**src/rtl/uart_pkg.sv**
```systemverilog
// uart_pkg: shared types for the parametrised UART transceiver.
//   parity_e   - run-time parity selection (code 3 is reserved, behaves as none)
//   tx_state_e - transmit FSM states
//   rx_state_e - receive FSM states
//   par_en()   - true when the parity selection inserts/checks a parity bit
package uart_pkg;

    typedef enum logic [1:0] {
        PARITY_NONE = 2'd0,
        PARITY_EVEN = 2'd1,
        PARITY_ODD  = 2'd2,
        PARITY_RSVD = 2'd3
    } parity_e;

    typedef enum logic [2:0] {
        T_IDLE, T_START, T_DATA, T_PARITY, T_STOP
    } tx_state_e;

    typedef enum logic [2:0] {
        R_IDLE, R_START, R_DATA, R_PARITY, R_STOP
    } rx_state_e;

    function automatic logic par_en(input parity_e p);
        return (p == PARITY_EVEN) || (p == PARITY_ODD);
    endfunction

endpackage

```
**src/rtl/uart_baud_tick.sv**
```systemverilog
// uart_baud_tick: divisor down-counter producing the oversample tick.
//   CLK, nRST  - clock, asynchronous active-low reset
//   cfg_div_i  - tick period is cfg_div_i+1 clocks, picked up at each reload
//   tick_o     - one-clock pulse when the counter reaches zero
module uart_baud_tick #(
    parameter int DIV_W = 16
) (
    input  logic             CLK,
    input  logic             nRST,
    input  logic [DIV_W-1:0] cfg_div_i,
    output logic             tick_o
);

    logic [DIV_W-1:0] cnt_q, cnt_d;

    assign tick_o = (cnt_q == '0);
    assign cnt_d  = tick_o ? cfg_div_i : cnt_q - 1'b1;

    always_ff @(posedge CLK or negedge nRST) begin
        if (!nRST) cnt_q <= '0;
        else       cnt_q <= cnt_d;
    end

endmodule

```
**src/rtl/uart_xcvr_param.sv**
```systemverilog
// uart_xcvr_param: parametrised UART Tx/Rx engine with valid/ready streams.
//   CLK, nRST                  - clock, asynchronous active-low reset
//   cfg_div/parity/stop2/flow_en - baud divisor, parity mode, 2 stop bits, RTS/CTS enable
//   tx_data/tx_valid/tx_ready  - transmit payload stream
//   tx_out, tx_busy            - serial output (idles high), Tx FSM active
//   cts_n, rts_n               - flow control, both active low
//   rx_in                      - asynchronous serial input
//   rx_data/rx_valid/rx_ready  - received payload stream (single holding register)
//   rx_parity_err/rx_frame_err - error flags travelling with rx_data
//   rx_overrun                 - pulse when a completed frame found the holder full
module uart_xcvr_param
    import uart_pkg::*;
#(
    parameter int DATA_BITS  = 8,
    parameter int OVERSAMPLE = 16,
    parameter int DIV_W      = 16
) (
    input  logic                 CLK,
    input  logic                 nRST,
    input  logic [DIV_W-1:0]     cfg_div,
    input  logic [1:0]           cfg_parity,
    input  logic                 cfg_stop2,
    input  logic                 cfg_flow_en,
    input  logic [DATA_BITS-1:0] tx_data,
    input  logic                 tx_valid,
    output logic                 tx_ready,
    output logic                 tx_out,
    input  logic                 cts_n,
    input  logic                 rx_in,
    output logic [DATA_BITS-1:0] rx_data,
    output logic                 rx_valid,
    input  logic                 rx_ready,
    output logic                 rx_parity_err,
    output logic                 rx_frame_err,
    output logic                 rx_overrun,
    output logic                 rts_n,
    output logic                 tx_busy
);

    localparam int              PH_W     = $clog2(OVERSAMPLE);
    localparam logic [PH_W-1:0] PH_LAST  = PH_W'(OVERSAMPLE - 1);
    localparam logic [PH_W-1:0] PH_HALF  = PH_W'(OVERSAMPLE / 2 - 1);
    localparam logic [3:0]      BIT_LAST = 4'(DATA_BITS - 1);

    logic    tick;
    parity_e cfg_par;

    assign cfg_par = parity_e'(cfg_parity);

    uart_baud_tick #(.DIV_W(DIV_W)) u_tick (
        .CLK       (CLK),
        .nRST      (nRST),
        .cfg_div_i (cfg_div),
        .tick_o    (tick)
    );

    // ---------------- transmitter ----------------
    tx_state_e            tx_state_q, tx_state_d;
    logic [PH_W-1:0]      tx_phase_q, tx_phase_d;
    logic [3:0]           tx_bit_q, tx_bit_d;
    logic [DATA_BITS-1:0] tx_sh_q, tx_sh_d;
    logic                 tx_par_q, tx_par_d;
    logic                 tx_pen_q, tx_pen_d;
    logic                 tx_stop2_q, tx_stop2_d;
    logic                 tx_out_q, tx_out_d;
    logic                 cts_s1_q, cts_s2_q;
    logic                 tx_end;

    assign tx_ready = (tx_state_q == T_IDLE) && !(cfg_flow_en && cts_s2_q);
    assign tx_busy  = (tx_state_q != T_IDLE);
    assign tx_out   = tx_out_q;
    assign tx_end   = tick && (tx_phase_q == PH_LAST);

    // tx_out_d is set on the transition into each bit so the line is fully registered
    always_comb begin
        tx_state_d = tx_state_q;
        tx_phase_d = (tx_state_q != T_IDLE && tick) ? tx_phase_q + 1'b1 : tx_phase_q;
        tx_bit_d   = tx_bit_q;
        tx_sh_d    = tx_sh_q;
        tx_par_d   = tx_par_q;
        tx_pen_d   = tx_pen_q;
        tx_stop2_d = tx_stop2_q;
        tx_out_d   = tx_out_q;
        case (tx_state_q)
            T_IDLE: if (tx_valid && tx_ready) begin
                tx_state_d = T_START;
                tx_phase_d = '0;
                tx_sh_d    = tx_data;
                tx_par_d   = (^tx_data) ^ (cfg_par == PARITY_ODD);
                tx_pen_d   = par_en(cfg_par);
                tx_stop2_d = cfg_stop2;
                tx_out_d   = 1'b0;
            end
            T_START: if (tx_end) begin
                tx_state_d = T_DATA;
                tx_bit_d   = '0;
                tx_out_d   = tx_sh_q[0];
            end
            T_DATA: if (tx_end) begin
                if (tx_bit_q == BIT_LAST) begin
                    tx_state_d = tx_pen_q ? T_PARITY : T_STOP;
                    tx_out_d   = tx_pen_q ? tx_par_q : 1'b1;
                    tx_bit_d   = '0;
                end else begin
                    tx_bit_d = tx_bit_q + 4'd1;
                    tx_sh_d  = tx_sh_q >> 1;
                    tx_out_d = tx_sh_q[1];
                end
            end
            T_PARITY: if (tx_end) begin
                tx_state_d = T_STOP;
                tx_bit_d   = '0;
                tx_out_d   = 1'b1;
            end
            T_STOP: if (tx_end) begin
                // tx_bit_q counts stop bits already sent
                if (tx_stop2_q && tx_bit_q == 4'd0) tx_bit_d = 4'd1;
                else tx_state_d = T_IDLE;
            end
            default: tx_state_d = T_IDLE;
        endcase
    end

    always_ff @(posedge CLK or negedge nRST) begin
        if (!nRST) begin
            tx_state_q <= T_IDLE;
            tx_phase_q <= '0;
            tx_bit_q   <= '0;
            tx_sh_q    <= '0;
            tx_par_q   <= 1'b0;
            tx_pen_q   <= 1'b0;
            tx_stop2_q <= 1'b0;
            tx_out_q   <= 1'b1;
            cts_s1_q   <= 1'b0;
            cts_s2_q   <= 1'b0;
        end else begin
            tx_state_q <= tx_state_d;
            tx_phase_q <= tx_phase_d;
            tx_bit_q   <= tx_bit_d;
            tx_sh_q    <= tx_sh_d;
            tx_par_q   <= tx_par_d;
            tx_pen_q   <= tx_pen_d;
            tx_stop2_q <= tx_stop2_d;
            tx_out_q   <= tx_out_d;
            cts_s1_q   <= cts_n;
            cts_s2_q   <= cts_s1_q;
        end
    end

    // ---------------- receiver ----------------
    rx_state_e            rx_state_q, rx_state_d;
    logic [PH_W-1:0]      rx_phase_q, rx_phase_d;
    logic [3:0]           rx_bit_q, rx_bit_d;
    logic [DATA_BITS-1:0] rx_sh_q, rx_sh_d;
    parity_e              rx_par_q, rx_par_d;
    logic                 rx_perr_q, rx_perr_d;
    logic                 rx_s1_q, rx_s2_q, rx_prev_q;
    logic                 rx_smp, rx_done;
    logic [DATA_BITS-1:0] rx_data_q;
    logic                 rx_valid_q, rx_pe_q, rx_fe_q, rx_ovr_q, rts_q;
    logic                 rx_hs, rx_load;

    assign rx_smp = tick && (rx_phase_q == PH_LAST);

    always_comb begin
        rx_state_d = rx_state_q;
        rx_phase_d = (rx_state_q != R_IDLE && tick) ? rx_phase_q + 1'b1 : rx_phase_q;
        rx_bit_d   = rx_bit_q;
        rx_sh_d    = rx_sh_q;
        rx_par_d   = rx_par_q;
        rx_perr_d  = rx_perr_q;
        rx_done    = 1'b0;
        case (rx_state_q)
            R_IDLE: if (rx_prev_q && !rx_s2_q) begin
                rx_state_d = R_START;
                rx_phase_d = '0;
                rx_par_d   = cfg_par;
                rx_perr_d  = 1'b0;
            end
            // half a bit in: still low is a real start, high is a glitch
            R_START: if (tick && rx_phase_q == PH_HALF) begin
                rx_state_d = rx_s2_q ? R_IDLE : R_DATA;
                rx_phase_d = '0;
                rx_bit_d   = '0;
            end
            R_DATA: if (rx_smp) begin
                rx_sh_d = {rx_s2_q, rx_sh_q[DATA_BITS-1:1]};
                if (rx_bit_q == BIT_LAST) rx_state_d = par_en(rx_par_q) ? R_PARITY : R_STOP;
                else rx_bit_d = rx_bit_q + 4'd1;
            end
            R_PARITY: if (rx_smp) begin
                rx_perr_d  = rx_s2_q ^ (^rx_sh_q) ^ (rx_par_q == PARITY_ODD);
                rx_state_d = R_STOP;
            end
            R_STOP: if (rx_smp) begin
                rx_done    = 1'b1;
                rx_state_d = R_IDLE;
            end
            default: rx_state_d = R_IDLE;
        endcase
    end

    // a same-cycle handshake frees the holder in time for the completing frame
    assign rx_hs   = rx_valid_q && rx_ready;
    assign rx_load = rx_done && (!rx_valid_q || rx_hs);

    always_ff @(posedge CLK or negedge nRST) begin
        if (!nRST) begin
            rx_state_q <= R_IDLE;
            rx_phase_q <= '0;
            rx_bit_q   <= '0;
            rx_sh_q    <= '0;
            rx_par_q   <= PARITY_NONE;
            rx_perr_q  <= 1'b0;
            rx_s1_q    <= 1'b1;
            rx_s2_q    <= 1'b1;
            rx_prev_q  <= 1'b1;
            rx_data_q  <= '0;
            rx_valid_q <= 1'b0;
            rx_pe_q    <= 1'b0;
            rx_fe_q    <= 1'b0;
            rx_ovr_q   <= 1'b0;
            rts_q      <= 1'b0;
        end else begin
            rx_state_q <= rx_state_d;
            rx_phase_q <= rx_phase_d;
            rx_bit_q   <= rx_bit_d;
            rx_sh_q    <= rx_sh_d;
            rx_par_q   <= rx_par_d;
            rx_perr_q  <= rx_perr_d;
            rx_s1_q    <= rx_in;
            rx_s2_q    <= rx_s1_q;
            rx_prev_q  <= rx_s2_q;
            rx_valid_q <= rx_load || (rx_valid_q && !rx_hs);
            rx_ovr_q   <= rx_done && rx_valid_q && !rx_hs;
            rts_q      <= cfg_flow_en && rx_valid_q;
            if (rx_load) begin
                rx_data_q <= rx_sh_q;
                rx_pe_q   <= rx_perr_q;
                rx_fe_q   <= !rx_s2_q;
            end
        end
    end

    assign rx_data       = rx_data_q;
    assign rx_valid      = rx_valid_q;
    assign rx_parity_err = rx_pe_q;
    assign rx_frame_err  = rx_fe_q;
    assign rx_overrun    = rx_ovr_q;
    assign rts_n         = rts_q;

endmodule

```
**config.mk**
```make
export PLATFORM = asap7
export DESIGN_NAME = uart_xcvr_param
export DESIGN_NICKNAME = d
export VERILOG_FILES = /design/src/rtl/uart_pkg.sv /design/src/rtl/uart_baud_tick.sv /design/src/rtl/uart_xcvr_param.sv
export SDC_FILE = /design/constraint.sdc
export NUM_CORES = 1
export LEC_CHECK = 0
export CAP_MARGIN = 20
export CORE_ASPECT_RATIO = 1.5
export CORE_UTILIZATION = 57
export CORNER = WC
export DETAILED_ROUTE_END_ITERATION = 8
export DONT_BUFFER_PORTS = 1
export HOLD_SLACK_MARGIN = 12.0
export PLACE_DENSITY_LB_ADDON = 0.25
export SYNTH_ARGS = -nofsm -noshare
export SYNTH_HDL_FRONTEND = slang
export SYNTH_SLANG_ARGS = --single-unit
```
**constraint.sdc**
```tcl
# times in ps, capacitances in fF
create_clock -name CLK -period 420 [get_ports CLK]
set_input_delay 21 -clock CLK [delete_from_list [all_inputs] [get_ports CLK]]
set_output_delay 21 -clock CLK [all_outputs]
set_load 2 [all_outputs]
```
==> run metrics, run 1 <==
Arr. time, crit path=514 ps; GPL Wtd Cong=0.568; fillers=476; Post-Synthesis Cell Area=64.5 um^2; top cell type's share of synthesized area=0.464; # port buffers=0; Lkg Pwr=1060 nW; main combinational cell family by area after synthesis=simple AND/OR/NAND/NOR gates; share of layout cells above drive strength 1=0.470; synth warn=1; outcome=complete, but fails checks; fin nets=731; Worst setup SP type=flip-flop; worst-path maximum fanout=5; post-synthesis xor/xnor area fraction=0.0696; io pins=50; synth top area cells=DFFASRHQNx1 (46%), OA21x2 (6.2%), XNOR2x2 (5.5%); worst vdd ir=0.00207 V; violated checks=setup timing; antenna-violating nets left=0; hpwl dp=859 um; top-count cell post-synth=DFFASRHQNx1; # setup viols final=40; Clock Path Buffers=2; Synth cell types=43; DRC=0; post-synthesis sequential area ratio=0.464; Clock Latency Late Sink=94 ps; RSZ-0062 raised after global routing=true; 1st-iter DRT viols=203; worst min-delay path class=in2async; CTS tree=built; FMAX=2220 MHz; Final Cell Area=86.7 um^2; post-synthesis simple-gate area fraction=0.211; Min Clock Period, post-route=450 ps; Placed Instances=648; Primary FF master, synth=DFFASRHQNx1; Slew Limit Fails=0; final worst slack=-29.8 ps; Slew @ Worst Pin=220 ps; CTS buffer count=9; Post-Synthesis Cells=433; Core Rows=47; DIE HEIGHT=15.0 um; Multi-input gate area=31.4 um^2; FF+latch count, synth=79; Max-Cap Viols=0; fin cells=796; core area=110 um^2; clk slew on worst S/H paths=41 ps; critical path type=reg2reg; vias in the first global route=4746; initial core utilization=0.589; diode count=0; Tcrit/Tclk final=1.07; post-DR wirelength/cell=1.71 um; Initial DRT Pass Iterations=4; Pwr Density=5020 mW/mm^2; Total Routing Usage GR=0.102; die width=10.7 um; H-tree Lvls=3; maximum number of pins on one net before global-route repair=80; P&R area growth vs syn=34.3%; CP Capture Type=flip-flop; Via Count=5032; clock tree sinks=79; Slew HR=0.312; Sequential Area=29.9 um^2; CTS root buffer=BUFx4; Congestion Overflow GR=0; Clock Skew=7.26 ps; adder-cell share of the synthesized area=0; Die Area=161 um^2; first-pass GRT wire length=2150 um; Hold Violations, Final=0; complex-gate fraction of the synthesized area=0.188; area post-placement=74.3 um^2; final WL=1360 um; pre-CTS setup slack=-19.0 ps; largest area contributor in the netlist=DFFASRHQNx1; Mapped Avg Cell Area=0.149 um^2; vias per cell=6.32; synth cell count leaders=DFFASRHQNx1 (79), INVx1 (47), OA21x2 (39), NAND2x1 (36), AND3x1 (31); WP data required=484 ps; FFs w/ async S/R, synth=1.00
[sequential cells by signal, indices dropped and copies added (netlist names), 2 cells and up]
register      count
u_tick.cnt_q     16
rx_data           8
rx_sh_q           8
tx_sh_q           8
rx_bit_q          4
rx_phase_q        4
tx_bit_q          4
tx_phase_q        4
rx_state_q        3
tx_state_q        3
rx_par_q          2
[where the power goes]
group          leakage, nW  internal [mW]  switching, mW
logic                  864         0.0818         0.0755
registers              169          0.150         0.0178
clock network         27.6         0.0440         0.0654
[routing by layer]
layer	up-vias	routed length [um]	global-route usage
M1	1902	-	-
M2	2738	409	0.206
M3	343	766	0.229
M4	49	142	0.0279
M5	0	42	0.0319
M6	0	0	0
M7	-	0	0
[cell usage in the layout, fill, tap and decap left out, drive strengths merged]
cell type and instances:
AO32 2, AND4 4, OAI21 8, AOI211 2, OR2 3, NOR2 20, XNOR2 22, INV 54
AO211 1, OR5 1, OA22 4, DFFASRHQN 79, AOI21 19, AO22 1, AND2 23, OR3 10
TIEHI 79, AO221 1, AOI22 1, AND5 5, AOI221 1, OA211 1, AND3 33, NAND3 1
AO21 29, OA21 40, NAND2 37, OAI22 2, BUF 204, OR4 9, XOR2 6
[cells by family (layout without fill, tap and decap cells)]
kind of cell	Yosys count	count (layout)
flops	79	79
other cells	1	79
compound gates	111	112
buf+inv	68	258
xor+xnor	28	28
simple gates	146	146
[layout make-up]
type                            instances  area share
Multi-Input combinational cell        286       0.363
Sequential cell                        79       0.346
Tap cell                               94      0.0316
Clock inverter                          6     0.00606
Timing Repair Buffer                  194       0.177
Inverter                               48      0.0246
Clock buffer                           10      0.0130
Tie cell                               79      0.0399
[path summary, 6_finish.rpt]
path,cells after the start,slack (ps),from,to
setup reg to reg,8,-30,u_tick.cnt_q[15]$_DFF_PN0_,tx_sh_q[6]$_DFFE_PN0P_
setup / recovery,8,-30,u_tick.cnt_q[15]$_DFF_PN0_,tx_sh_q[6]$_DFFE_PN0P_
hold / removal,4,3,nRST,rx_data[5]$_DFFE_PN0P_
hold reg to reg,1,68,rx_s1_q$_DFF_PN1_,rx_s2_q$_DFF_PN1_
min in group CLK,4,14,tx_data[0],tx_sh_q[0]$_DFFE_PN0P_
max in group asynchronous,4,276,nRST,tx_out$_DFFE_PN1P_
[critical path: stages (launching register included)]
cell	delay, ps
DFFASRHQNx1	102
AND5x2	72
BUFx6f	33
NAND2x2	13
OR3x1	52
BUFx3	35
OA21x2	55
NAND2x2	21
OA21x2	35
[metrics by stage]
| stage | hold slack, ps | util | power, mW | TNS, ps |
|---|---|---|---|---|
| floorplan | -21.8 | - | 0.296 | -1051 |
| global placement | -11.8 | 0.677 | 0.305 | -48.6 |
| detailed placement | -12.3 | 0.677 | 0.308 | -163 |
| CTS | 12.8 | 0.773 | 0.432 | -241 |
| global route | 12.2 | 0.791 | 0.448 | -864 |
| finish | 3.37 | 0.791 | 0.435 | -538 |
[repair_timing]
item                                    in CTS  in global routing
hold endpoints to repair                   127                  5
cloned                                       0                  1
hold buffers                               110                  5
endpoints found under the setup margin      33                 44
pin swaps                                    2                 14
setup buffers                                3                 13
Note: power is estimated with default switching activity, not from simulation.
==> run 2, diff against run 1 <==
- SETUP_SLACK_MARGIN: not set -> 10.0
==> run metrics, run 2 (same netlist as run 1, synthesis figures left out) <==
Biggest register=u_tick.cnt_q; CTS buffer count=9; Worst setup SP type=flip-flop; P&R area growth vs syn=36.2%; fin cells=807; Clock Path Buffers=2; Slew HR=0.462; Die Area=161 um^2; fin nets=742; Arr. time, crit path=512 ps; Core Rows=47; routed wl M4=134 um; WHS=17.3 ps; Via Count=5101; Congestion Overflow GR=0; max reg flops=16; FMAX=2230 MHz; Min Clock Period, post-route=448 ps; Clock Latency Late Sink=94 ps; DRC=0; Pwr Density=5110 mW/mm^2; Total Routing Usage GR=0.105; Initial DRT Pass Iterations=3; diode count=0; area post-placement=74.1 um^2; Slew @ Worst Pin=172 ps; CP Capture Type=flip-flop; commonest cells after routing, fill and taps aside=BUFx2 (178), DFFASRHQNx1 (79), TIEHIx1 (79); Slew Limit Fails=0; M3 WL post-DR=789 um; Placed Instances=649; Tcrit/Tclk final=1.07; # setup viols final=41; 1st-iter DRT viols=66; io pins=50; die width=10.7 um; H-tree Lvls=3; worst vdd ir=0.00226 V; wl on M2=432 um; post-DR wirelength/cell=1.73 um; hpwl dp=865 um; Layout Utilization=0.802; Lkg Pwr=1090 nW; final WL=1400 um; Fin Setup TNS=-457 ps; worst-path maximum fanout=4; vias in the first global route=4711; final worst slack=-28.3 ps; RSZ-0062 raised after global routing=true; Max-Cap Viols=0; Final Cell Area=87.9 um^2; violated checks=setup timing; WP data required=484 ps; Hold Violations, Final=0; worst min-delay path class=in2reg; clk slew on worst S/H paths=37 ps; clock tree sinks=79; initial core utilization=0.589; critical path type=reg2reg; share of layout cells above drive strength 1=0.482; DIE HEIGHT=15.0 um; maximum number of pins on one net before global-route repair=80; antenna-violating nets left=0; commonest non-fill, non-tap cell in the layout=BUFx2; CTS root buffer=BUFx4; vias per cell=6.32; CTS tree=built; outcome=complete, but fails checks; # port buffers=0; first-pass GRT wire length=2170 um; core area=110 um^2; Clock Skew=6.55 ps; GPL Wtd Cong=0.608
==> run 2: worst max-delay path, cell delays in order (launching register included) <==
cell and delay, ps:
DFFASRHQNx1 98, AND5x2 71, BUFx6f 31, NAND2x2 14, OR3x1 59, OR4x1 67
OR4x1 64, OAI21x1 15
==> run 2: worst paths after layout <==
kind / from / endpoint / slack (ps) / cells past startpoint
min: cfg_parity[1] / rx_par_q[1]$_DFFE_PN0P_ / 17 / 4
max: u_tick.cnt_q[0]$_DFF_PN0_ / tx_bit_q[2]$_DFFE_PN0P_ / -28 / 7
max reg2reg: u_tick.cnt_q[0]$_DFF_PN0_ / tx_bit_q[2]$_DFFE_PN0P_ / -28 / 7
min in group asynchronous: nRST / rx_bit_q[0]$_DFFE_PN0P_ / 21 / 4
max in group asynchronous: nRST / tx_out$_DFFE_PN1P_ / 296 / 4
min reg2reg: rx_s1_q$_DFF_PN1_ / rx_s2_q$_DFF_PN1_ / 69 / 1
==> run 2: stage by stage <==
| step | total power [mW] | setup WS (ps) |
|---|---|---|
| after floorplan | 0.296 | -50.9 |
| after global placement | 0.307 | -11.9 |
| after detailed placement | 0.310 | -19.6 |
| after CTS | 0.441 | -14.8 |
| after global routing | 0.463 | -34.0 |
| final | 0.449 | -28.3 |
==> run 2: final cells by class <==
type,count,area [um^2]
multi-input cells,286,31.6
flip-flops and latches,79,29.9
fillers,468,21.7
repair buffers,205,16.3
tie cells,79,3.46
well taps,94,2.74
inverters,48,2.16
clock buffers,14,1.62
clock inverters,2,0.146
==> run 2: routing by layer <==
metal	track usage	share of wire
M2	0.212	0.31
M3	0.236	0.57
M4	0.0300	0.096
M5	0.0288	0.029
M6	0	0
M7	0	0
==> run 2: where the power goes <==
part | internal [mW] | total, mW | switching [mW]
combinational | 0.0880 | 0.168 | 0.0795
clock | 0.0555 | 0.114 | 0.0583
sequential | 0.150 | 0.167 | 0.0174
total | 0.293 | 0.449 | 0.155
==> run 2: what timing repair did <==
action | CTS | global route
setup buffers | 7 | 12
pin swaps | 8 | 17
setup endpoints to repair | 52 | 59
hold endpoints to repair | 119 | 17
gates cloned | 3 | 1
hold buffers | 109 | 10
==> run 3, diff against run 2 <==
- CORE_UTILIZATION: 57 -> 66
- clock period: 420 -> 550 ps (I/O delays scaled with it)
==> run metrics, run 3 (same netlist as run 1, synthesis figures left out) <==
outcome=finished clean; share of layout cells above drive strength 1=0.381; fin cells=710; Slew Limit Fails=0; critical path type=reg2reg; final WL=1220 um; # setup viols final=0; FF-to-FF Start=u_tick.cnt_q[14]$_DFF_PN0_; Congestion Overflow GR=0; WHS Path Cells=4; critical-path cell list=AND5x1 -> AND4x2 -> AND3x2 -> OA21x2 -> AND2x2 -> AO21x2 -> BUFx2; Slew @ Worst Pin=155 ps; Min Clock Period, post-route=531 ps; Initial DRT Pass Iterations=4; r2r worst-path depth=7; crit path from=u_tick.cnt_q[14]$_DFF_PN0_; Clock Path Buffers=2; die width=10.1 um; vias in the first global route=4393; # port buffers=0; R2R Setup Slk=19 ps; CP Buf/Inv Count=1; worst-path maximum fanout=10; HP Start=rx_ready; Hold Violations, Final=0; RSZ-0062 raised after global routing=false; DIE HEIGHT=14.1 um; vias per cell=6.50; GPL Wtd Cong=0.537; Biggest register=u_tick.cnt_q; Multi-input gate area=30.2 um^2; wl on M2=379 um; sequential power share=0.399; Die Area=142 um^2; initial core utilization=0.675; routed wl M4=138 um; Pint=0.204 mW; switch share=0.364; hpwl dp=804 um; commonest non-fill, non-tap cell in the layout=BUFx2; Critical R2R Capture=rx_frame_err$_DFFE_PN0P_; Slew HR=0.517; Total Routing Usage GR=0.110; Clock Power Share=0.255; Worst path slowest cell=DFFASRHQNx1; diode count=0; Worst setup SP type=flip-flop; core area=95.6 um^2; Core Rows=44; Slowest Stage Delay on Critical Path=114 ps; WP data required=614 ps; Worst Hold End=rx_overrun$_DFF_PN0_; FMAX=1880 MHz; CTS tree=built; first-pass GRT wire length=2010 um; P&R area growth vs syn=21.8%; fin nets=651; CP top delay family=simple AND/OR/NAND/NOR gates; fillers=431; Psw=0.117 mW; antenna-violating nets left=0; CTS buffer count=9; Fin Setup TNS=0 ps; M3 WL post-DR=679 um; Clock Skew=6.48 ps; 1st-iter DRT viols=116; Lkg Pwr=868 nW; top sig layer=M5; Comb power frac=0.346; clk slew on worst S/H paths=39 ps; Pwr Density=4100 mW/mm^2; Arr. time, crit path=595 ps; Clock Latency Late Sink=93 ps; DRC=0; worst vdd ir=0.00142 V; CP Capture Type=flip-flop; commonest cells after routing, fill and taps aside=BUFx2 (111), DFFASRHQNx1 (79), TIEHIx1 (79); CTS root buffer=BUFx4; Tcrit/Tclk final=0.966; maximum number of pins on one net before global-route repair=80; Sequential Area=29.9 um^2; Via Count=4617; clock tree sinks=79; io pins=50; worst min-delay path class=in2reg; max reg flops=16; post-DR wirelength/cell=1.72 um; Max-Cap Viols=0; Placed Instances=592; H-tree Lvls=3
## run 3: cell count changes in the layout (fill, tap and decap cells not counted), sizes merged
cell,previous run,this run
BUF,219,125
INV,50,54
OA21,40,39
## run 3: repair_timing
item,CTS,global route
setup buffers,0,2
setup endpoints to repair,0,1
hold buffers,97,3
endpoints found under the hold margin,123,3
## run 3: layout make-up
cell class              count  area share
well taps                  88      0.0326
clock inverters             6     0.00668
tie cells                  79      0.0439
flip-flops and latches     79       0.381
repair buffers            115       0.110
inverters                  48      0.0269
multi-input cells         285       0.384
clock buffers              10      0.0143
## run 3: power by group through the flow
| stage | Clock, mW | Combinational, mW | Sequential, mW |
|---|---|---|---|
| after global placement | 0 | 0.0951 | 0.131 |
| after CTS | 0.0828 | 0.110 | 0.129 |
| final | 0.0821 | 0.112 | 0.129 |
| after detailed placement | 0 | 0.0966 | 0.132 |
| after global routing | 0.0865 | 0.117 | 0.130 |
| after floorplan | 0 | 0.0939 | 0.129 |
## run 3: worst max-delay path by stage
stage / depth (start not counted) / to / slack (ps)
global route: 7 / rx_frame_err$_DFFE_PN0P_ / 11
global placement: 6 / rx_data[7]$_DFFE_PN0P_ / 52
floorplan: 7 / rx_phase_q[2]$_DFF_PN0_ / 64
detailed placement: 6 / rx_data[4]$_DFFE_PN0P_ / 46
finish: 7 / rx_frame_err$_DFFE_PN0P_ / 19
CTS: 7 / rx_frame_err$_DFFE_PN0P_ / 29
## run 3: routing by layer
| metal | vias to the layer above | GRT usage |
|---|---|---|
| M1 | 1741 | - |
| M2 | 2520 | 0.220 |
| M3 | 323 | 0.252 |
| M4 | 33 | 0.0320 |
| M5 | 0 | 0.0247 |
| M6 | 0 | 0 |
| M7 | - | 0 |
## run 3: metrics by stage
| stage | hold WS, ps | worst slack, ps | area (um^2) | utilization | power, mW |
|---|---|---|---|---|---|
| CTS | 12.9 | 29.1 | 78.3 | 0.819 | 0.322 |
| detailed placement | -5.40 | 45.7 | 69.3 | 0.725 | 0.228 |
| finish | 17.0 | 18.7 | 78.6 | 0.823 | 0.322 |
| global placement | -5.07 | 52.4 | 69.3 | 0.725 | 0.226 |
| global route | 12.6 | 11.3 | 78.6 | 0.823 | 0.333 |
| floorplan | -15.3 | 64.5 | 67.9 | - | 0.223 |
## run 3: worst min-delay path: stages
cell and delay, ps:
BUFx2 20, BUFx2 30, NOR2x1 20, AND5x1 38
